This design was run with modified .lib files in place of the original ASAP7 PDK's. Gate delays, capacitances and power were changed (see the excerpt below), so these are not the results of the original ASAP7. The PDK's .lef, .gds and wire RC files are unchanged.

File: src/rtl/dest_pop_arbiter_if.sv
// Bundle of the two destination-FIFO pop handshakes, the merged sink
// stream, and the delivered-word counters. The arbiter takes the master
// modport and its environment takes the slave modport.
interface dest_pop_arbiter_if #(
    parameter int BITNUMBER = 8,
    parameter int CNT_WIDTH = 8
);
    logic                 D0_can_pop;
    logic                 D1_can_pop;
    logic [BITNUMBER-1:0] data_D0;
    logic [BITNUMBER-1:0] data_D1;
    logic                 sink_pause;
    logic                 pop_D0;
    logic                 pop_D1;
    logic                 valid_out;
    logic [BITNUMBER-1:0] data_out;
    logic                 src_out;
    logic [CNT_WIDTH-1:0] count_D0;
    logic [CNT_WIDTH-1:0] count_D1;
    logic                 idle;

    modport master (
        input  D0_can_pop, D1_can_pop, data_D0, data_D1, sink_pause,
        output pop_D0, pop_D1, valid_out, data_out, src_out,
               count_D0, count_D1, idle
    );

    modport slave (
        output D0_can_pop, D1_can_pop, data_D0, data_D1, sink_pause,
        input  pop_D0, pop_D1, valid_out, data_out, src_out,
               count_D0, count_D1, idle
    );
endinterface

File: src/rtl/dest_pop_arbiter.sv
// Sink end of the transaction layer: drains FIFOs D0/D1 through their
// pop/can_pop handshake with round-robin fairness, one pop per cycle, and
// merges the words into a single registered stream tagged with the source.
module dest_pop_arbiter #(
    parameter int BITNUMBER = 8,
    parameter int CNT_WIDTH = 8
) (
    input  logic                 clk,
    input  logic                 reset,
    dest_pop_arbiter_if.master   bus
);
    // State names which pop strobe is high this cycle.
    typedef enum logic [1:0] {IDLE, SERVE_D0, SERVE_D1} state_t;

    state_t               state_reg, state_next;
    logic                 last_grant_reg, last_grant_next; // 0 = D0, 1 = D1
    logic                 elig0, elig1;
    logic                 flight_valid_reg;   // a pop was issued last cycle
    logic                 flight_src_reg;     // which FIFO that pop went to
    logic                 valid_out_reg;
    logic [BITNUMBER-1:0] data_out_reg;
    logic                 src_out_reg;
    logic [CNT_WIDTH-1:0] count_reg [2];

    // Grant selection: a FIFO popped this cycle is not eligible again until
    // its can_pop has caught up, so back-to-back pops of one FIFO never occur.
    always_comb begin
        state_next      = IDLE;
        last_grant_next = last_grant_reg;
        elig0 = bus.D0_can_pop & ~bus.sink_pause & (state_reg != SERVE_D0);
        elig1 = bus.D1_can_pop & ~bus.sink_pause & (state_reg != SERVE_D1);
        if (elig0 && elig1) begin
            if (last_grant_reg) begin
                state_next      = SERVE_D0;
                last_grant_next = 1'b0;
            end else begin
                state_next      = SERVE_D1;
                last_grant_next = 1'b1;
            end
        end else if (elig0) begin
            state_next      = SERVE_D0;
            last_grant_next = 1'b0;
        end else if (elig1) begin
            state_next      = SERVE_D1;
            last_grant_next = 1'b1;
        end
    end

    // State and round-robin pointer; reset favours D0 on the first tie.
    always_ff @(posedge clk) begin
        if (reset) begin
            state_reg      <= IDLE;
            last_grant_reg <= 1'b1;
        end else begin
            state_reg      <= state_next;
            last_grant_reg <= last_grant_next;
        end
    end

    // Two-stage pipeline: remember the pop, then capture the FIFO read data
    // one cycle later. Reset drops any word in flight.
    always_ff @(posedge clk) begin
        if (reset) begin
            flight_valid_reg <= 1'b0;
            flight_src_reg   <= 1'b0;
            valid_out_reg    <= 1'b0;
            data_out_reg     <= '0;
            src_out_reg      <= 1'b0;
        end else begin
            flight_valid_reg <= (state_reg != IDLE);
            flight_src_reg   <= (state_reg == SERVE_D1);
            valid_out_reg    <= flight_valid_reg;
            if (flight_valid_reg) begin
                data_out_reg <= flight_src_reg ? bus.data_D1 : bus.data_D0;
                src_out_reg  <= flight_src_reg;
            end
        end
    end

    // Per-destination delivered-word counters, bumped at the same edge that
    // raises valid_out for that source; they wrap silently.
    generate
        for (genvar gi = 0; gi < 2; gi++) begin : g_count
            always_ff @(posedge clk) begin
                if (reset) begin
                    count_reg[gi] <= '0;
                end else if (flight_valid_reg && (flight_src_reg == 1'(gi))) begin
                    count_reg[gi] <= count_reg[gi] + 1'b1;
                end
            end
        end
    endgenerate

    assign bus.pop_D0    = (state_reg == SERVE_D0);
    assign bus.pop_D1    = (state_reg == SERVE_D1);
    assign bus.valid_out = valid_out_reg;
    assign bus.data_out  = data_out_reg;
    assign bus.src_out   = src_out_reg;
    assign bus.count_D0  = count_reg[0];
    assign bus.count_D1  = count_reg[1];
    assign bus.idle      = (state_reg == IDLE) & ~flight_valid_reg & ~valid_out_reg;
endmodule

File: src/flat_wrapper.sv
// flat-port wrapper written by rule: the top's interface ports become plain ports
module dest_pop_arbiter_flat 
#(
    parameter int BITNUMBER = 8,
    parameter int CNT_WIDTH = 8
)
  (clk, reset, bus_D0_can_pop, bus_D1_can_pop, bus_data_D0, bus_data_D1, bus_sink_pause, bus_pop_D0, bus_pop_D1, bus_valid_out, bus_data_out, bus_src_out, bus_count_D0, bus_count_D1, bus_idle);
  dest_pop_arbiter_if #(.BITNUMBER(BITNUMBER), .CNT_WIDTH(CNT_WIDTH)) bus_i ();
  input  logic clk;
  input  logic reset;
  input wire logic [$bits(bus_i.D0_can_pop)-1:0] bus_D0_can_pop;
  input wire logic [$bits(bus_i.D1_can_pop)-1:0] bus_D1_can_pop;
  input wire logic [$bits(bus_i.data_D0)-1:0] bus_data_D0;
  input wire logic [$bits(bus_i.data_D1)-1:0] bus_data_D1;
  input wire logic [$bits(bus_i.sink_pause)-1:0] bus_sink_pause;
  output wire logic [$bits(bus_i.pop_D0)-1:0] bus_pop_D0;
  output wire logic [$bits(bus_i.pop_D1)-1:0] bus_pop_D1;
  output wire logic [$bits(bus_i.valid_out)-1:0] bus_valid_out;
  output wire logic [$bits(bus_i.data_out)-1:0] bus_data_out;
  output wire logic [$bits(bus_i.src_out)-1:0] bus_src_out;
  output wire logic [$bits(bus_i.count_D0)-1:0] bus_count_D0;
  output wire logic [$bits(bus_i.count_D1)-1:0] bus_count_D1;
  output wire logic [$bits(bus_i.idle)-1:0] bus_idle;
  assign bus_i.D0_can_pop = bus_D0_can_pop;
  assign bus_i.D1_can_pop = bus_D1_can_pop;
  assign bus_i.data_D0 = bus_data_D0;
  assign bus_i.data_D1 = bus_data_D1;
  assign bus_i.sink_pause = bus_sink_pause;
  assign bus_pop_D0 = bus_i.pop_D0;
  assign bus_pop_D1 = bus_i.pop_D1;
  assign bus_valid_out = bus_i.valid_out;
  assign bus_data_out = bus_i.data_out;
  assign bus_src_out = bus_i.src_out;
  assign bus_count_D0 = bus_i.count_D0;
  assign bus_count_D1 = bus_i.count_D1;
  assign bus_idle = bus_i.idle;
  dest_pop_arbiter #(.BITNUMBER(BITNUMBER), .CNT_WIDTH(CNT_WIDTH)) u_core (.clk(clk), .reset(reset), .bus(bus_i));
endmodule
File: config.mk
export PLATFORM = asap7
export DESIGN_NAME = dest_pop_arbiter_flat
export DESIGN_NICKNAME = d
export VERILOG_FILES = /design/src/rtl/dest_pop_arbiter_if.sv /design/src/rtl/dest_pop_arbiter.sv /design/src/flat_wrapper.sv
export SDC_FILE = /design/constraint.sdc
export NUM_CORES = 1
export LEC_CHECK = 0
export BUFFER_PORTS_ARGS = -buffer_cell BUFx4_ASAP7_75t_R
export CORE_MARGIN = 1
export CORE_UTILIZATION = 25
export CORNER = TC
export CTS_BUF_LIST = BUFx4_ASAP7_75t_R BUFx8_ASAP7_75t_R
export DETAILED_ROUTE_END_ITERATION = 10
export GPL_TIMING_DRIVEN = 0
export PLACE_DENSITY = 0.56
export SLEW_MARGIN = 20
export SYNTH_ARGS = -nofsm -noshare
export SYNTH_HDL_FRONTEND = slang
export SYNTH_SLANG_ARGS = --single-unit
export TC_NLDM_LIB_FILES = /design/modified/asap7sc7p5t_AO_RVT_TT_nldm_211120.lib /design/modified/asap7sc7p5t_INVBUF_RVT_TT_nldm_220122.lib /design/modified/asap7sc7p5t_OA_RVT_TT_nldm_211120.lib /design/modified/asap7sc7p5t_SIMPLE_RVT_TT_nldm_211120.lib /design/modified/asap7sc7p5t_SEQ_RVT_TT_nldm_220123.lib
File: constraint.sdc
# times in ps, capacitances in fF
create_clock -name clk -period 600 [get_ports clk]
set_clock_uncertainty 5 [all_clocks]
set_input_delay 60 -clock clk [delete_from_list [all_inputs] [get_ports clk]]
set_output_delay 60 -clock clk [all_outputs]
set_load 0.5 [all_outputs]
File: asap7_excerpts/config.mk
# Excerpt of asap7/config.mk
# The design's config.mk overrides what is set with ?=.
export DONT_USE_CELLS          = *x1p*_ASAP7* *xp*_ASAP7*
export DONT_USE_CELLS          += SDF* ICG*
export IO_PLACER_H             ?= M4
export IO_PLACER_V             ?= M5
export MIN_ROUTING_LAYER       ?= M2
export MIN_CLK_ROUTING_LAYER   ?= M4
export MAX_ROUTING_LAYER       ?= M7
File: asap7_excerpts/tech.lef
# Excerpt of asap7/lef/asap7_tech_1x_201209.lef
LAYER M1
  TYPE ROUTING ;
  DIRECTION VERTICAL ;
  PITCH 0.036 ;
  WIDTH 0.018 ;
END M1
LAYER M2
  TYPE ROUTING ;
  DIRECTION HORIZONTAL ;
  WIDTH 0.018 ;
  PITCH 0.045 0.036 ;
END M2
LAYER M3
  TYPE ROUTING ;
  DIRECTION VERTICAL ;
  PITCH 0.036 ;
  WIDTH 0.018 ;
END M3
LAYER M4
  TYPE ROUTING ;
  DIRECTION HORIZONTAL ;
  PITCH 0.048 ;
  WIDTH 0.024 ;
END M4
LAYER M5
  TYPE ROUTING ;
  DIRECTION VERTICAL ;
  PITCH 0.048 ;
  WIDTH 0.024 ;
END M5
LAYER M6
  TYPE ROUTING ;
  DIRECTION HORIZONTAL ;
  PITCH 0.064 ;
  WIDTH 0.032 ;
END M6
LAYER M7
  TYPE ROUTING ;
  DIRECTION VERTICAL ;
  PITCH 0.064 ;
  WIDTH 0.032 ;
  TYPE ROUTING ;
  DIRECTION VERTICAL ;
END M7
# Excerpt of asap7/lef/asap7sc7p5t_28_R_1x_220121a.lef
SITE asap7sc7p5t
  CLASS CORE ;
  SIZE 0.054 BY 0.270 ;
END asap7sc7p5t
File: asap7_excerpts/setRC.tcl
# Excerpt of asap7/setRC.tcl
# kohm/um and fF/um, for estimates until the routed wires are extracted.
set_layer_rc -layer M2 -resistance 4.62311E-02 -capacitance 1.84542E-01
set_layer_rc -layer M3 -resistance 3.63251E-02 -capacitance 1.53955E-01
set_layer_rc -layer M4 -resistance 2.03083E-02 -capacitance 1.89434E-01
set_layer_rc -layer M5 -resistance 1.93005E-02 -capacitance 1.71593E-01
set_layer_rc -layer M6 -resistance 1.18619E-02 -capacitance 1.76146E-01
set_layer_rc -layer M7 -resistance 1.25311E-02 -capacitance 1.47030E-01
set_wire_rc -signal -resistance 3.23151E-02 -capacitance 1.73323E-01
set_wire_rc -clock -resistance 5.13971E-02 -capacitance 1.44549E-01
File: asap7_excerpts/modified/cells.lib
/* modified .lib: these are not the original PDK's values */
/* An excerpt, not the whole library; the values are the modified ones that the flow read. Cells:
   for some kinds of gate, the type with the most total area after synthesis (run 1). It also covers
   part of the worst setup path after synthesis (run 1). Some of that path's arcs have their delay
   table, with only the index points near the path's slews and loads. Of an arc's conditions, only
   those that set its delay on the path are kept. Further tables are examples, with their first few
   index points only. All files have the units and conditions of the first. Other cells, attributes
   and tables are omitted. */
/* /design/modified/asap7sc7p5t_AO_RVT_TT_nldm_211120.lib (modified) */
library (asap7sc7p5t_AO_RVT_TT_nldm_211120) {
  delay_model : table_lookup;
  capacitive_load_unit (1,ff);
  leakage_power_unit : "1pW";
  time_unit : "1ps";
  voltage_unit : "1V";
  nom_voltage : 0.7;
  lu_table_template (delay_template_7x7_x1) {
    variable_1 : input_net_transition;
    variable_2 : total_output_net_capacitance;
  }
  cell (AO21x1_ASAP7_75t_R) {
    area : 0.08748;
    leakage_power () {
      value : 69.1598;
    }
    pin (Y) {
      direction : output;
      function : "(A1 * A2) + (B)";
      timing () {
        related_pin : "A1";
        timing_sense : positive_unate;
        timing_type : combinational;
        cell_rise (delay_template_7x7_x1) {
          index_1 ("5, 10, 20");
          index_2 ("0.72, 1.44, 2.88");
          values ( \
            "22.3819, 26.7749, 34.7574", \
            "23.8691, 28.26, 36.2352", \
            "26.6009, 30.9964, 38.9879" \
          );
        }
      }
    }
    pin (A1) {
      direction : input;
      capacitance : 0.617188;
    }
    pin (A2) {
      direction : input;
      capacitance : 0.632722;
    }
    pin (B) {
      direction : input;
      capacitance : 0.633518;
    }
  }
}
/* /design/modified/asap7sc7p5t_INVBUF_RVT_TT_nldm_220122.lib (modified) */
library (asap7sc7p5t_INVBUF_RVT_TT_nldm_211120) {
  lu_table_template (delay_template_7x7_x1) {
    variable_1 : input_net_transition;
    variable_2 : total_output_net_capacitance;
  }
  cell (BUFx2_ASAP7_75t_R) {
    area : 0.0729;
    leakage_power () {
      value : 58.6632;
    }
    pin (Y) {
      direction : output;
      function : "A";
    }
    pin (A) {
      direction : input;
      capacitance : 0.646478;
    }
  }
  cell (BUFx6f_ASAP7_75t_R) {
    area : 0.1458;
    pin (Y) {
      direction : output;
      function : "A";
      timing () {
        related_pin : "A";
        timing_sense : positive_unate;
        timing_type : combinational;
        cell_fall (delay_template_7x7_x1) {
          index_1 ("20, 40");
          index_2 ("5.76, 11.52");
          values ( \
            "34.2792, 39.7802", \
            "43.2194, 48.9115" \
          );
        }
      }
    }
    pin (A) {
      direction : input;
      capacitance : 1.45547;
    }
  }
  cell (INVx1_ASAP7_75t_R) {
    area : 0.04374;
    leakage_power () {
      value : 31.7185;
    }
    pin (Y) {
      direction : output;
      function : "!A";
      timing () {
        related_pin : "A";
        timing_sense : negative_unate;
        timing_type : combinational;
        cell_rise (delay_template_7x7_x1) {
          index_1 ("5, 10");
          index_2 ("0.72, 1.44");
          values ( \
            "6.42365, 9.15236", \
            "8.0904, 10.8028" \
          );
        }
      }
    }
    pin (A) {
      direction : input;
      capacitance : 0.77491;
    }
  }
}
/* /design/modified/asap7sc7p5t_OA_RVT_TT_nldm_211120.lib (modified) */
library (asap7sc7p5t_OA_RVT_TT_nldm_211120) {
  lu_table_template (delay_template_7x7_x1) {
    variable_1 : input_net_transition;
    variable_2 : total_output_net_capacitance;
  }
  cell (OA211x2_ASAP7_75t_R) {
    area : 0.11664;
    leakage_power () {
      value : 55.4561;
    }
    pin (Y) {
      direction : output;
      function : "(A1 * B * C) + (A2 * B * C)";
      timing () {
        related_pin : "A1";
        timing_sense : positive_unate;
        timing_type : combinational;
        cell_rise (delay_template_7x7_x1) {
          index_1 ("5, 10, 20");
          index_2 ("1.44, 2.88, 5.76");
          values ( \
            "29.9566, 34.724, 42.6837", \
            "31.5611, 36.3345, 44.2848", \
            "35.0855, 39.8416, 47.7685" \
          );
        }
      }
    }
    pin (A1) {
      direction : input;
      capacitance : 0.722376;
    }
    pin (A2) {
      direction : input;
      capacitance : 0.765024;
    }
    pin (B) {
      direction : input;
      capacitance : 0.582842;
    }
    pin (C) {
      direction : input;
      capacitance : 0.598592;
    }
  }
}
/* /design/modified/asap7sc7p5t_SIMPLE_RVT_TT_nldm_211120.lib (modified) */
library (asap7sc7p5t_SIMPLE_RVT_TT_nldm_211120) {
  lu_table_template (delay_template_7x7_x1) {
    variable_1 : input_net_transition;
    variable_2 : total_output_net_capacitance;
  }
  power_lut_template (power_template_7x7_x1) {
    variable_1 : input_transition_time;
    variable_2 : total_output_net_capacitance;
  }
  cell (AND2x2_ASAP7_75t_R) {
    area : 0.08748;
    leakage_power () {
      value : 65.9058;
    }
    pin (Y) {
      direction : output;
      function : "(A * B)";
      timing () {
        related_pin : "B";
        timing_sense : positive_unate;
        timing_type : combinational;
        cell_fall (delay_template_7x7_x1) {
          index_1 ("20, 40");
          index_2 ("1.44, 2.88");
          values ( \
            "32.1717, 36.2523", \
            "40.699, 44.9213" \
          );
        }
      }
      internal_power () {
        related_pin : "B";
        rise_power (power_template_7x7_x1) {
          index_1 ("5, 10, 20");
          index_2 ("1.44, 2.88, 5.76");
          values ( \
            "0.141829, 0.148249, 0.154824", \
            "0.139089, 0.14544, 0.152165", \
            "0.134155, 0.13784, 0.143705" \
          );
        }
      }
    }
    pin (A) {
      direction : input;
      capacitance : 0.676656;
    }
    pin (B) {
      direction : input;
      capacitance : 0.736851;
    }
  }
  cell (NAND2x1_ASAP7_75t_R) {
    area : 0.08748;
    leakage_power () {
      value : 42.8807;
    }
    pin (Y) {
      direction : output;
      function : "(!A) + (!B)";
      timing () {
        related_pin : "A";
        timing_sense : negative_unate;
        timing_type : combinational;
        cell_rise (delay_template_7x7_x1) {
          index_1 ("5, 10, 20");
          index_2 ("0.72, 1.44, 2.88");
          values ( \
            "11.311, 14.542, 20.8439", \
            "13.1808, 16.5179, 22.7987", \
            "17.1683, 20.4424, 26.801" \
          );
        }
      }
    }
    pin (A) {
      direction : input;
      capacitance : 1.17832;
    }
    pin (B) {
      direction : input;
      capacitance : 1.17849;
    }
  }
  cell (NOR2x1_ASAP7_75t_R) {
    area : 0.08748;
    leakage_power () {
      value : 43.4933;
    }
    pin (Y) {
      direction : output;
      function : "(!A * !B)";
      timing () {
        related_pin : "A";
        timing_sense : negative_unate;
        timing_type : combinational;
        cell_rise (delay_template_7x7_x1) {
          index_1 ("5, 10, 20");
          index_2 ("0.72, 1.44");
          values ( \
            "13.8642, 18.0554", \
            "16.1104, 20.3346", \
            "19.6766, 24.377" \
          );
        }
      }
    }
    pin (A) {
      direction : input;
      capacitance : 1.06144;
    }
    pin (B) {
      direction : input;
      capacitance : 1.07821;
    }
  }
  cell (OR5x1_ASAP7_75t_R) {
    area : 0.11664;
    leakage_power () {
      value : 30.7288;
    }
    pin (Y) {
      direction : output;
      function : "(A) + (B) + (C) + (D) + (E)";
      timing () {
        related_pin : "A";
        timing_sense : positive_unate;
        timing_type : combinational;
        cell_fall (delay_template_7x7_x1) {
          index_1 ("10, 20, 40");
          index_2 ("2.88, 5.76");
          values ( \
            "70.1503, 87.0079", \
            "73.0863, 89.9415", \
            "80.4764, 97.5737" \
          );
        }
      }
    }
    pin (A) {
      direction : input;
      capacitance : 0.532161;
    }
    pin (B) {
      direction : input;
      capacitance : 0.483757;
    }
    pin (C) {
      direction : input;
      capacitance : 0.482046;
    }
    pin (D) {
      direction : input;
      capacitance : 0.482695;
    }
    pin (E) {
      direction : input;
      capacitance : 0.521122;
    }
  }
  cell (XNOR2x1_ASAP7_75t_R) {
    area : 0.17496;
    pin (Y) {
      direction : output;
      function : "(A * B) + (!A * !B)";
      timing () {
        related_pin : "B";
        timing_sense : positive_unate;
        timing_type : combinational;
        when : "A";
        cell_fall (delay_template_7x7_x1) {
          index_1 ("20, 40, 80");
          index_2 ("0.72, 1.44");
          values ( \
            "31.3205, 34.6664", \
            "39.3242, 42.7318", \
            "50.3857, 53.9116" \
          );
        }
      }
    }
    pin (A) {
      direction : input;
      capacitance : 1.56515;
    }
    pin (B) {
      direction : input;
      capacitance : 1.56184;
    }
  }
  cell (XNOR2x2_ASAP7_75t_R) {
    area : 0.16038;
    leakage_power () {
      value : 151.384;
    }
    pin (Y) {
      direction : output;
      function : "(A * B) + (!A * !B)";
      internal_power () {
        related_pin : "B";
        when : "!A";
        rise_power (power_template_7x7_x1) {
          index_1 ("5, 10, 20");
          index_2 ("1.44, 2.88, 5.76");
          values ( \
            "0.362371, 0.368171, 0.373871", \
            "0.359442, 0.365001, 0.370492", \
            "0.355127, 0.360687, 0.36649" \
          );
        }
      }
    }
    pin (A) {
      direction : input;
      capacitance : 1.00183;
    }
    pin (B) {
      direction : input;
      capacitance : 0.968558;
    }
  }
}
/* /design/modified/asap7sc7p5t_SEQ_RVT_TT_nldm_220123.lib (modified) */
library (asap7sc7p5t_SEQ_RVT_TT_nldm_220123) {
  lu_table_template (delay_template_7x7) {
    variable_1 : input_net_transition;
    variable_2 : total_output_net_capacitance;
  }
  power_lut_template (passive_power_template_7x1) {
    variable_1 : input_transition_time;
  }
  cell (DFFHQNx1_ASAP7_75t_R) {
    area : 0.2916;
    leakage_power () {
      value : 87.3001;
    }
    pin (QN) {
      direction : output;
      function : "IQN";
      timing () {
        related_pin : "CLK";
        timing_sense : non_unate;
        timing_type : rising_edge;
        cell_fall (delay_template_7x7) {
          index_1 ("5, 10");
          index_2 ("0.72, 1.44, 2.88");
          values ( \
            "43.1267, 48.0976, 55.9977", \
            "44.7785, 49.7482, 57.6489" \
          );
        }
      }
    }
    pin (CLK) {
      direction : input;
      capacitance : 0.550694;
      internal_power () {
        when : "(!D * !QN)";
        fall_power (passive_power_template_7x1) {
          index_1 ("5, 10, 20");
          values ( \
            "0.487761, 0.484844, 0.47983" \
          );
        }
      }
    }
    pin (D) {
      direction : input;
      capacitance : 0.648234;
    }
    ff (IQN,IQNN) {
      clocked_on : "CLK";
      next_state : "!D";
    }
  }
}
# results with the modified .lib
Word-level counts from Yosys, hierarchy flattened
Memories as Yosys holds them, arrays and structs flattened.
Cells that the tools add are included.
{"block": "totals", "memories": 1, "reg_bits": 15, "output_inout_bits": 29, "input_bits": 21, "word_cells": 51, "ram_bits": 16}
{"block": "classes", "bitwise_logic": 12, "addsub": 2, "eq_ne": 4, "mux": 19, "n_reduce_logical": 6}
{"memory": "u_core.count_reg", "depth": 2, "word_bits": 8, "rd": 2, "rd_clocked_by_memory_dff": 0, "wr": 2, "line": "dest_pop_arbiter.sv:23", "source": "logic [CNT_WIDTH-1:0] count_reg [2];"}
{"operator": "8-bit two-way mux", "n": 3}
{"operator": "8-bit by 1-bit adder with 8-bit output (second input constant)", "n": 2}
{"operator": "1-bit two-way mux", "n": 12}
{"operator": "2-bit two-way mux", "n": 4}
{"operator": "1-bit bitwise AND", "n": 6}
{"operator": "1-bit inverter", "n": 4}
{"operator": "1-bit logical AND", "n": 3}
{"operator": "3-bit nonzero test", "n": 1}
{"operator": "2-bit by 1-bit equality test with 1-bit output (second input constant)", "n": 1}
{"operator": "2-bit equality test (second input constant)", "n": 1}
{"operator": "2-bit zero test", "n": 1}
{"operator": "2-bit by 1-bit != test with 1-bit output (second input constant)", "n": 1}
{"operator": "2-bit != test (second input constant)", "n": 1}
{"operator": "1-bit bitwise OR", "n": 2}
{"operator": "2-bit nonzero test", "n": 1}

Depth between registers and ports, before layout
Gate-level depths: netlist (run 1).
{"block": "depth", "depth_word": 6, "depth_mapped": 5, "ltp_nobuf": 4}

Least setup slack after synthesis (run 1)
No wires, ideal clock.
{"block": "synth_path", "kind": "reg-to-reg", "start": "register u_core.flight_valid_reg", "end": "memory u_core.count_reg[1][7]", "synth_period_minus_slack_ps": 331.6, "path_stages_with_launch": 6, "setup_time_ps": 6.1, "setup_slack_ps": 268.4, "n_path_buf": 1, "arrival_time_ps": 320.5, "t_required_ps": 588.9, "cell_sequence": "DFFHQNx1 -> BUFx6f -> OR5x1 -> OR5x1 -> XNOR2x1 -> AND2x2"}
{"item": "start, declared", "line": "dest_pop_arbiter.sv:18", "source": "logic flight_valid_reg;"}
{"item": "start signal, assigned", "line": "dest_pop_arbiter.sv:70", "source": "flight_valid_reg <= (state_reg != IDLE);"}
{"item": "end, declared", "line": "dest_pop_arbiter.sv:23"}

Worst setup path after layout (run 1)
{"block": "layout_path", "start": "register u_core.flight_valid_reg", "end": "output bus_idle"}
{"block": "layout_between", "elab_chain_cells": 3}
{"item": "1-bit inverter", "line": "dest_pop_arbiter.sv:101", "source": "assign bus.idle = (state_reg == IDLE) & ~flight_valid_reg & ~valid_out_reg;"}
{"item": "1-bit bitwise AND (2 in series)", "line": "dest_pop_arbiter.sv:101"}
{"item": "end, declared", "line": "flat_wrapper.sv:23", "source": "output wire logic [$bits(bus_i.idle)-1:0] bus_idle;"}
Every way passes these cells.

Cells and area after synthesis (run 1), for the excerpt's cell types
{"lib_cell": "DFFHQNx1", "n": 31, "total_area_um2": 9.040}
{"lib_cell": "AND2x2", "n": 22, "total_area_um2": 1.925}
{"lib_cell": "XNOR2x2", "n": 10, "total_area_um2": 1.604}
{"lib_cell": "INVx1", "n": 33, "total_area_um2": 1.443}
{"lib_cell": "OA211x2", "n": 10, "total_area_um2": 1.166}
{"lib_cell": "AO21x1", "n": 12, "total_area_um2": 1.050}
{"lib_cell": "NAND2x1", "n": 8, "total_area_um2": 0.700}
{"lib_cell": "OR5x1", "n": 5, "total_area_um2": 0.583}
{"lib_cell": "BUFx2", "n": 6, "total_area_um2": 0.437}
{"lib_cell": "NOR2x1", "n": 2, "total_area_um2": 0.175}
{"lib_cell": "XNOR2x1", "n": 1, "total_area_um2": 0.175}
{"lib_cell": "BUFx6f", "n": 1, "total_area_um2": 0.146}
{"lib_cell": "other types (9)", "n": 22, "total_area_um2": 2.245}
{"lib_cell": "total", "n": 163, "total_area_um2": 20.689}

Worst setup path after synthesis (run 1), arc by arc
No wires, ideal clock.
{"block": "synth_launch", "kind": "reg-to-reg", "launch_clk_at_ps": 0.0}
{"lib_cell": "DFFHQNx1", "arc": "CLK->QN", "edges": "rise->fall", "input_transition_ps": 0.0, "load_fF": 1.46, "arc_delay_ps": 46.5, "t_out_ps": 46.5}
{"lib_cell": "BUFx6f", "arc": "A->Y", "edges": "fall->fall", "input_transition_ps": 23.8, "load_fF": 5.98, "arc_delay_ps": 36.2, "t_out_ps": 82.7}
{"lib_cell": "OR5x1", "arc": "A->Y", "edges": "fall->fall", "input_transition_ps": 17.2, "load_fF": 4.12, "arc_delay_ps": 79.5, "t_out_ps": 162.2}
{"lib_cell": "OR5x1", "arc": "E->Y", "edges": "fall->fall", "input_transition_ps": 56.1, "load_fF": 2.32, "arc_delay_ps": 88.9, "t_out_ps": 251.2}
{"lib_cell": "XNOR2x1", "arc": "B->Y", "edges": "fall->fall", "input_transition_ps": 39.7, "load_fF": 0.74, "arc_delay_ps": 39.3, "t_out_ps": 290.5}
{"lib_cell": "AND2x2", "arc": "B->Y", "edges": "fall->fall", "input_transition_ps": 20.2, "load_fF": 0.64, "arc_delay_ps": 30.0, "t_out_ps": 320.5}
{"block": "synth_capture", "arrival_time_ps": 320.5, "t_required_ps": 588.9, "setup_slack_ps": 268.4}

# results with the modified .lib
==> out/metrics.yaml, run 1 <==
worst_setup_path:
  r2r-start: "u_core.flight_valid_reg"
  cp-startpoint: "u_core.flight_valid_reg"
  required_ps: 535
  reg2regPathDepth: 5
  crit_type: "flop to output pin"
  worstPathMaxFanout: 10
  worstPathCellList: "BUFx6f, BUFx2, AND4x1, BUFx4"
  critPathBufInv: 3
  cp_num_cells: 4
  slowest_stage: "BUFx2"
  critPathMaxStageDelay_ps: 66
  rrSetupSlack_ps: 256
  start_kind: "flop"
  critical_path_arrival_ps: 340
  cp-endpoint: "bus_idle"
  crit_family: "buffers and inverters"
  cp-end-kind: "output pin"
  rr_endpoint: "u_core.count_reg[1][7]"
finish:
  syn_to_final_growth_pct: 37.42
  seqCellArea_um2: 9.040
  fin_nets: 240
  drive_above_1_share_pct: 49.55
  n_antenna_cell: 0
  final_cell_mix: "BUFx4, INVx1, DFFHQNx1, AND2x2, AO21x1"
  final_common_cell: "BUFx4"
  multi_input_area_um2: 9.623
  largest_reg_flops: 16
  fillers: 433
timing:
  slew_headroom_pct: 71.51
  setup_viol: 0
  finalCritPeriodShare_pct: 67.43
  fin_ws_ps: 195.4
  slew_viol_final: 0
  fin_crit_ps: 404.6
  finalHoldViolations: 0
  holdWs_ps: 5.389
  max_freq_mhz: 2472
  tns_ps: 0
  tightestPinTransition_ps: 91.18
  rsz0062_at_grt: "false"
logic_synthesis:
  yosysSeqAreaShare_pct: 43.69
  postSynthAreaPerCell_um2: 0.1269
  ys.flop_type: "DFFHQNx1"
  synth-seq-cells: 31
  ys_async_sr_fraction_pct: 0
  synth_area_leaders: "DFFHQNx1, AND2x2, XNOR2x2, INVx1, OA211x2"
  syn_area_um2: 20.69
  syn_nets: 184
  netlist.area_leader.share_pct: 43.69
  yosysTopAreaCell: "DFFHQNx1"
  synth_cell_types: 21
  synthesis.instances: 163
  ys.warnings.count: 1
place:
  place_congestion: 0.4939
  preCtsSetupSlack_ps: 257.4
  dp_hpwl_um: 319.1
  io_buffers: 49
clock_network:
  cts_buffers: 5
  cts_root_buf: "BUFx4"
  cts-resized-gates: 0
  cts.sinks: 31
  clock_latency_ps: 84
  cts.reportedPaths.clkPinSlew_ps: 33
  cts_tree: "done"
  post-cts-setup-buffers: 0
  cts_buffer_depth: 2
  postCtsHoldBufs: 0
  htreeDepth: 2
global_routing:
  grt_max_degree: 11
  first_global_vias: 1579
  grt_usage_pct: 4.330
  grt-ovfl-total: 0
  grt_first_pass_wirelength_um: 684
detailed_routing:
  ant_nets: 0
  drtPass1Iterations: 2
  via_count: 1493
  dr.first_iter.drc_count: 28
  wl_per_cell_um: 1.416
  drt-total-wl_um: 405
  drc_errors: 0
  via_per_inst: 5.220
die:
  dieArea_um2: 123.1
  ios: 50
  num_rows: 33
  start_util_pct: 25.75
  die_h_um: 11.10
  die_w_um: 11.10
  coreArea_um2: 80.35
pwr:
  powerDensity_nw_per_um2: 4438
  peakVddDrop_uv: 1041
  leakagePower_nw: 13.16
  p_total_w: 0.0001262
run_status:
  status: "finished clean"
flow_run:
  cap_violations: 0
worst_hold_path:
  hold_class: "input pin to flop"
## cell type report
class,instances,area share [%]
multi-input cells,92,33.85
flip-flops and latches,31,31.79
repair buffers,49,17.59
well taps,66,6.769
inverters,33,5.077
clock buffers,6,2.410
plain buffers,7,2.051
clock inverters,2,0.4615
## power by group
group / switching (W) / leakage, nW / internal (W)
Sequential: 0.00000148 / 2.59 / 0.0000534
Clock: 0.0000246 / 0.439 / 0.0000285
Combinational: 0.00000663 / 10.1 / 0.0000115
Total: 0.0000327 / 13.2 / 0.0000935
## kinds of logic after synthesis
kind of cell	count (synthesis)	synth area share, %
simple gates	52	23.04
buf+inv	40	9.796
flops	31	43.69
compound gates	29	14.87
xor+xnor	11	8.598
## routing by layer
layer / up-vias / wire, um / global-route usage [%]
M7: - / 0 / 0
M5: 0 / 26 / 1.843
M3: 63 / 177 / 7.977
M2: 761 / 170 / 9.333
M1: 632 / - / -
M4: 37 / 31 / 2.135
M6: 0 / 0 / 0
## synthesized netlist by cell type, types with 3 or more instances
cell type / count
XNOR2x2: 10
AND3x1: 5
INVx1: 33
OR5x1: 5
OR3x1: 3
OA211x2: 10
AO21x1: 12
NAND2x1: 8
AND2x2: 22
OAI21x1: 4
OR4x1: 3
BUFx2: 6
DFFHQNx1: 31
## how the worst min path moves through the flow
stage | from | to | slack, ps | cells after the start
2_1_floorplan | reset | u_core.bus.valid_out | 54 | 1
3_3_place_gp | u_core.bus.src_out | u_core.bus.src_out | 63 | 1
3_5_place_dp | u_core.bus.src_out | u_core.bus.src_out | 63 | 1
4_1_cts | reset | u_core.bus.valid_out | 5 | 2
5_1_grt | reset | u_core.bus.src_out | 4 | 2
6_report | reset | u_core.bus.valid_out | 5 | 2
## per-stage QoR
stage | cells | cell area, um^2 | util [%]
final | 286 | 28.43 | 35.38
after global routing | 286 | 28.43 | 35.38
after CTS | 286 | 28.43 | 35.38
after detailed placement | 278 | 27.61 | 34.37
after global placement | 278 | 27.61 | 34.37
after floorplan | 163 | 20.69 | -
Note: power is estimated with default switching activity, not from simulation.
==> run 2, diff against run 1 <==
--- a/config.mk
+++ b/config.mk
@@ -12,7 +12,7 @@
 export CTS_BUF_LIST = BUFx4_ASAP7_75t_R BUFx8_ASAP7_75t_R
 export DETAILED_ROUTE_END_ITERATION = 10
 export GPL_TIMING_DRIVEN = 0
-export PLACE_DENSITY = 0.56
+export PLACE_DENSITY = 0.58
 export SLEW_MARGIN = 20
 export SYNTH_ARGS = -nofsm -noshare
 export SYNTH_HDL_FRONTEND = slang
==> constraint.sdc (replaced) <==
# times in ps, capacitances in fF
create_clock -name clk -period 360 [get_ports clk]
set_clock_uncertainty 5 [all_clocks]
set_input_delay 36 -clock clk [delete_from_list [all_inputs] [get_ports clk]]
set_output_delay 36 -clock clk [all_outputs]
set_load 0.5 [all_outputs]
# results with the modified .lib
==> run 2 against run 1 <==
Against the previous run: worst setup slack worse by 180 ps; sequential power is 67% higher; critical path depth up 1; power is 64% higher; critical path type is now flop to flop; die area stayed put; sequential share of layout area fell by 0.081 points; global-route usage is 0.14 points lower; clock-buffer cell count unchanged; combinational power increased by 69%; first-iteration DRC count up 96%; clock power rose by 59%; register-to-register slack worse by 240 ps.
==> out/metrics.yaml, run 2 (synthesis gave the netlist of run 1 again) <==
worst_setup_path:
  rr_endpoint: "u_core.count_reg[1][7]"
  crit_top_cell: "OR5x1"
  worstPathMaxFanout: 10
  start_kind: "flop"
  worstPathCellList: "BUFx6f, OR5x1, OR5x1, XNOR2x1, AND2x2"
  critical_path_arrival_ps: 424
  required_ps: 437
  critPathMaxStageDelay_ps: 91
  crit_family: "simple AND/OR/NAND/NOR gates"
  critPathBufInv: 1
  rrSetupSlack_ps: 13
  cp-end-kind: "flop"
  reg2regPathDepth: 5
  crit_type: "flop to flop"
  slowest_stage: "OR5x1"
  r2r-start: "u_core.flight_valid_reg"
pwr:
  peakVddDrop_uv: 1604
  p_total_w: 0.0002065
  pwr-share-clk_pct: 40.8
  power.net_switching_w: 0.00005148
  switching_share_pct: 24.93
  seq_power_share_pct: 44.3
  p_int_w: 0.0001550
  leakagePower_nw: 13.24
  comb_power_share_pct: 14.9
  powerDensity_nw_per_um2: 7246
clock_network:
  cts_buffer_depth: 2
  cts.sinks: 31
  post-cts-setup-buffers: 0
  cts_tree: "done"
  cts_buffers: 5
  htreeDepth: 2
  cts_root_buf: "BUFx4"
  cts.reportedPaths.clkPinSlew_ps: 31
  clock_latency_ps: 84
detailed_routing:
  wl_per_cell_um: 1.413
  drc_errors: 0
  via_count: 1483
  dr.first_iter.drc_count: 55
  wl_m2_um: 165
  wl_m4_um: 35
  drtPass1Iterations: 2
  ant_nets: 0
  drt-total-wl_um: 404
  wl_m3_um: 180
  via_per_inst: 5.185
run_status:
  status: "finished clean"
timing:
  rsz0062_at_grt: "false"
  fin_crit_ps: 346.6
  finalHoldViolations: 0
  setup_viol: 0
  fin_ws_ps: 13.45
  slew_viol_final: 0
  holdWs_ps: 4.818
  slew_headroom_pct: 77.56
  finalCritPeriodShare_pct: 96.26
  max_freq_mhz: 2886
  tns_ps: 0
  tightestPinTransition_ps: 71.81
place:
  preCtsSetupSlack_ps: 17.83
  dpl.cell_count: 278
  dp_hpwl_um: 317.5
  io_buffers: 49
  place_congestion: 0.4887
finish:
  largest_reg_flops: 16
  final_cells: 286
  syn_to_final_growth_pct: 37.77
  drive_above_1_share_pct: 49.55
  n_antenna_cell: 0
  final_common_cell: "BUFx4"
  fin_nets: 241
  final_cell_mix: "BUFx4, INVx1, DFFHQNx1, AND2x2, AO21x1"
global_routing:
  first_global_vias: 1509
  grt-ovfl-total: 0
  grt_usage_pct: 4.192
  grt_max_degree: 11
  grt_first_pass_wirelength_um: 654
die:
  coreArea_um2: 80.35
  die_w_um: 11.10
  start_util_pct: 25.75
  num_rows: 33
  die_h_um: 11.10
  dieArea_um2: 123.1
  ios: 50
worst_hold_path:
  hold_path.startpoint: "bus_sink_pause"
  holdPathStages: 3
  holdPathEnd: "u_core.state_reg[0]"
  hold_class: "input pin to flop"
flow_run:
  cap_violations: 0
-- run 2: cell count changes in the layout (fill, tap and decap cells not counted) --
cell / change
BUFx6f: +1
INVx3: -1
-- run 2: worst reg2reg max path, stage by stage (launching register included) --
cell and delay (ps):
DFFHQNx1 56, BUFx6f 38, OR5x1 84, OR5x1 92, XNOR2x1 40, AND2x2 30
-- run 2: layer usage --
layer | share of wire (%) | GRT usage, %
M7 | 0 | 0
M2 | 41 | 8.477
M5 | 5.4 | 1.809
M6 | 0 | 0
M3 | 45 | 8.002
M4 | 8.7 | 2.300
-- run 2: how the worst max path moves through the flow --
stage,from,endpoint,slack (ps),cells after the start
after detailed placement,u_core.flight_valid_reg,u_core.count_reg[1][7],18,5
after floorplan,u_core.flight_valid_reg,u_core.count_reg[1][7],28,5
after CTS,u_core.flight_valid_reg,bus_idle,5,4
after global routing,u_core.flight_valid_reg,u_core.count_reg[1][7],6,5
final,u_core.flight_valid_reg,u_core.count_reg[1][7],13,5
after global placement,u_core.flight_valid_reg,u_core.count_reg[1][5],18,5
-- run 2: power by group through the flow --
stage                     logic [W]  clock network, W  registers, W
after global placement    0.0000306                 0     0.0000954
after global routing      0.0000324         0.0000896     0.0000917
final                     0.0000308         0.0000842     0.0000916
after floorplan           0.0000153                 0     0.0000952
after detailed placement  0.0000306                 0     0.0000955
after CTS                 0.0000311         0.0000861     0.0000916
-- run 2: cell type report --
cell class                 count  area, um^2
clock buffer                   6      0.6853
timing repair buffer          50       5.074
clock inverter                 1     0.05832
multi-input combinational     92       9.623
fill                         409       51.85
sequential                    31       9.040
tap                           66       1.925
buffer                         7      0.6561
inverter                      33       1.443
-- run 2: what timing repair did --
item	in CTS	in global routing
hold endpoints to repair	2	0
setup endpoints to repair	1	1
gates resized for setup	2	1
hold buffers	1	0
-- run 2: stage by stage --
step	instance area (um^2)	utilization (%)
after floorplan	20.69	-
after global placement	27.61	34.37
after detailed placement	27.61	34.37
after CTS	28.47	35.44
after global routing	28.50	35.47
final	28.50	35.47
==> run 3, diff against run 2 <==
--- a/config.mk
+++ b/config.mk
@@ -13,6 +13,7 @@
 export DETAILED_ROUTE_END_ITERATION = 10
 export GPL_TIMING_DRIVEN = 0
 export PLACE_DENSITY = 0.58
+export SETUP_SLACK_MARGIN = 15.0
 export SLEW_MARGIN = 20
 export SYNTH_ARGS = -nofsm -noshare
 export SYNTH_HDL_FRONTEND = slang
# results with the modified .lib
==> run 3 against run 2 <==
Against the previous run: wire length down 0.50%; fmax up 4.9%; cell area rose by 1.0%; critical path type unchanged.
==> out/metrics.yaml, run 3 (synthesis gave the netlist of run 1 again) <==
clock_network:
  htreeDepth: 2
  cts_buffers: 5
  cts_root_buf: "BUFx4"
  cts.reportedPaths.clkPinSlew_ps: 31
  cts.sinks: 31
  cts_buffer_depth: 2
  clock_latency_ps: 84
  cts_tree: "done"
timing:
  tns_ps: 0
  finalCritPeriodShare_pct: 91.75
  slew_headroom_pct: 78.01
  setup_viol: 0
  fin_crit_ps: 330.3
  finalHoldViolations: 0
  tightestPinTransition_ps: 70.38
  max_freq_mhz: 3028
  rsz0062_at_grt: "false"
  slew_viol_final: 0
worst_setup_path:
  required_ps: 437
  cp-end-kind: "flop"
  worstPathMaxFanout: 5
  crit_type: "flop to flop"
  slowest_stage: "OR5x1"
  crit_top_cell: "OR5x1"
  crit_family: "simple AND/OR/NAND/NOR gates"
  worstPathCellList: "BUFx6f, OR5x1, OR5x1, XNOR2x1, AND2x2"
  start_kind: "flop"
  critPathBufInv: 1
  critPathMaxStageDelay_ps: 87
  critical_path_arrival_ps: 407
detailed_routing:
  drtPass1Iterations: 2
  drc_errors: 0
  via_count: 1470
  ant_nets: 0
  via_per_inst: 5.104
  drt-total-wl_um: 402
  dr.first_iter.drc_count: 48
  wl_per_cell_um: 1.396
die:
  start_util_pct: 25.75
  dieArea_um2: 123.1
  ios: 50
  die_w_um: 11.10
  num_rows: 33
  die_h_um: 11.10
  coreArea_um2: 80.35
pwr:
  powerDensity_nw_per_um2: 7194
  pwr-share-clk_pct: 40.6
  p_int_w: 0.0001557
  leakagePower_nw: 13.55
  comb_power_share_pct: 15.2
  peakVddDrop_uv: 1578
  seq_power_share_pct: 44.2
  power.net_switching_w: 0.00005147
  p_total_w: 0.0002072
  switching_share_pct: 24.85
place:
  io_buffers: 49
  dpl.cell_count: 278
  dp_hpwl_um: 317.5
  placed_area_um2: 27.61
  place_congestion: 0.4887
global_routing:
  first_global_vias: 1513
  grt-ovfl-total: 0
  grt_first_pass_wirelength_um: 655
  grt_max_degree: 11
  grt_usage_pct: 4.198
finish:
  final_cells: 288
  finalInstanceArea_um2: 28.80
  final_common_cell: "BUFx4"
  syn_to_final_growth_pct: 39.18
  fin_nets: 243
  drive_above_1_share_pct: 50.00
  n_antenna_cell: 0
  largest_reg_flops: 16
  final_cell_mix: "BUFx4, INVx1, DFFHQNx1, AND2x2, AO21x1"
worst_hold_path:
  hold_class: "input pin to flop"
run_status:
  status: "finished clean"
flow_run:
  cap_violations: 0
run 3: cell count changes in the layout (fill, tap and decap cells not counted), sizes merged:
| cell | delta |
|---|---|
| BUF | +2 |
run 3: repair_timing:
action                                  4_1_cts  5_1_grt
endpoints found under the setup margin        2        1
setup buffers                                 1        1
resized for setup                             3        1
hold buffers                                  1        0
pin swaps                                     1        0
hold endpoints to repair                      2        0
run 3: stage by stage:
step	worst slack, ps	util (%)	hold WS [ps]
after floorplan	28.42	-	30.31
after global placement	17.97	34.37	63.06
after detailed placement	17.83	34.37	62.17
after CTS	14.64	35.58	3.592
after global routing	21.09	35.84	3.093
final	29.70	35.84	4.915
run 3: layout make-up:
| type | count | area [um^2] |
|---|---|---|
| plain buffers | 7 | 0.7727 |
| clock buffers | 6 | 0.6853 |
| clock inverters | 1 | 0.05832 |
| fillers | 415 | 51.55 |
| inverters | 33 | 1.443 |
| multi-input cells | 92 | 9.623 |
| flip-flops and latches | 31 | 9.040 |
| well taps | 66 | 1.925 |
| repair buffers | 52 | 5.249 |
run 3: power groups by stage:
stage,registers [W],clock network (W),logic (W)
3_3_place_gp,0.0000954,0,0.0000306
4_1_cts,0.0000916,0.0000861,0.0000312
5_1_grt,0.0000917,0.0000896,0.0000332
3_5_place_dp,0.0000955,0,0.0000306
2_1_floorplan,0.0000952,0,0.0000153
6_report,0.0000916,0.0000841,0.0000315
run 3: final timing paths:
kind	start	endpoint	cells past startpoint	slack, ps
worst max-delay path	u_core.flight_valid_reg	u_core.count_reg[1][7]	5	30
worst min-delay path	bus_sink_pause	u_core.state_reg[0]	3	5
worst max register to register	u_core.flight_valid_reg	u_core.count_reg[1][7]	5	30
worst min register to register	u_core.bus.src_out	u_core.bus.src_out	1	63
run 3: layer usage:
metal | GRT usage (%) | wire length (um)
M3 | 8.052 | 178
M4 | 2.300 | 36
M2 | 8.447 | 165
M6 | 0 | 0
M7 | 0 | 0
M5 | 1.809 | 22
run 3: worst min-delay path: cells and delay by family:
kind	cells	cell delay, ps
buffers and inverters	1	29
and+or+nand+nor	2	44
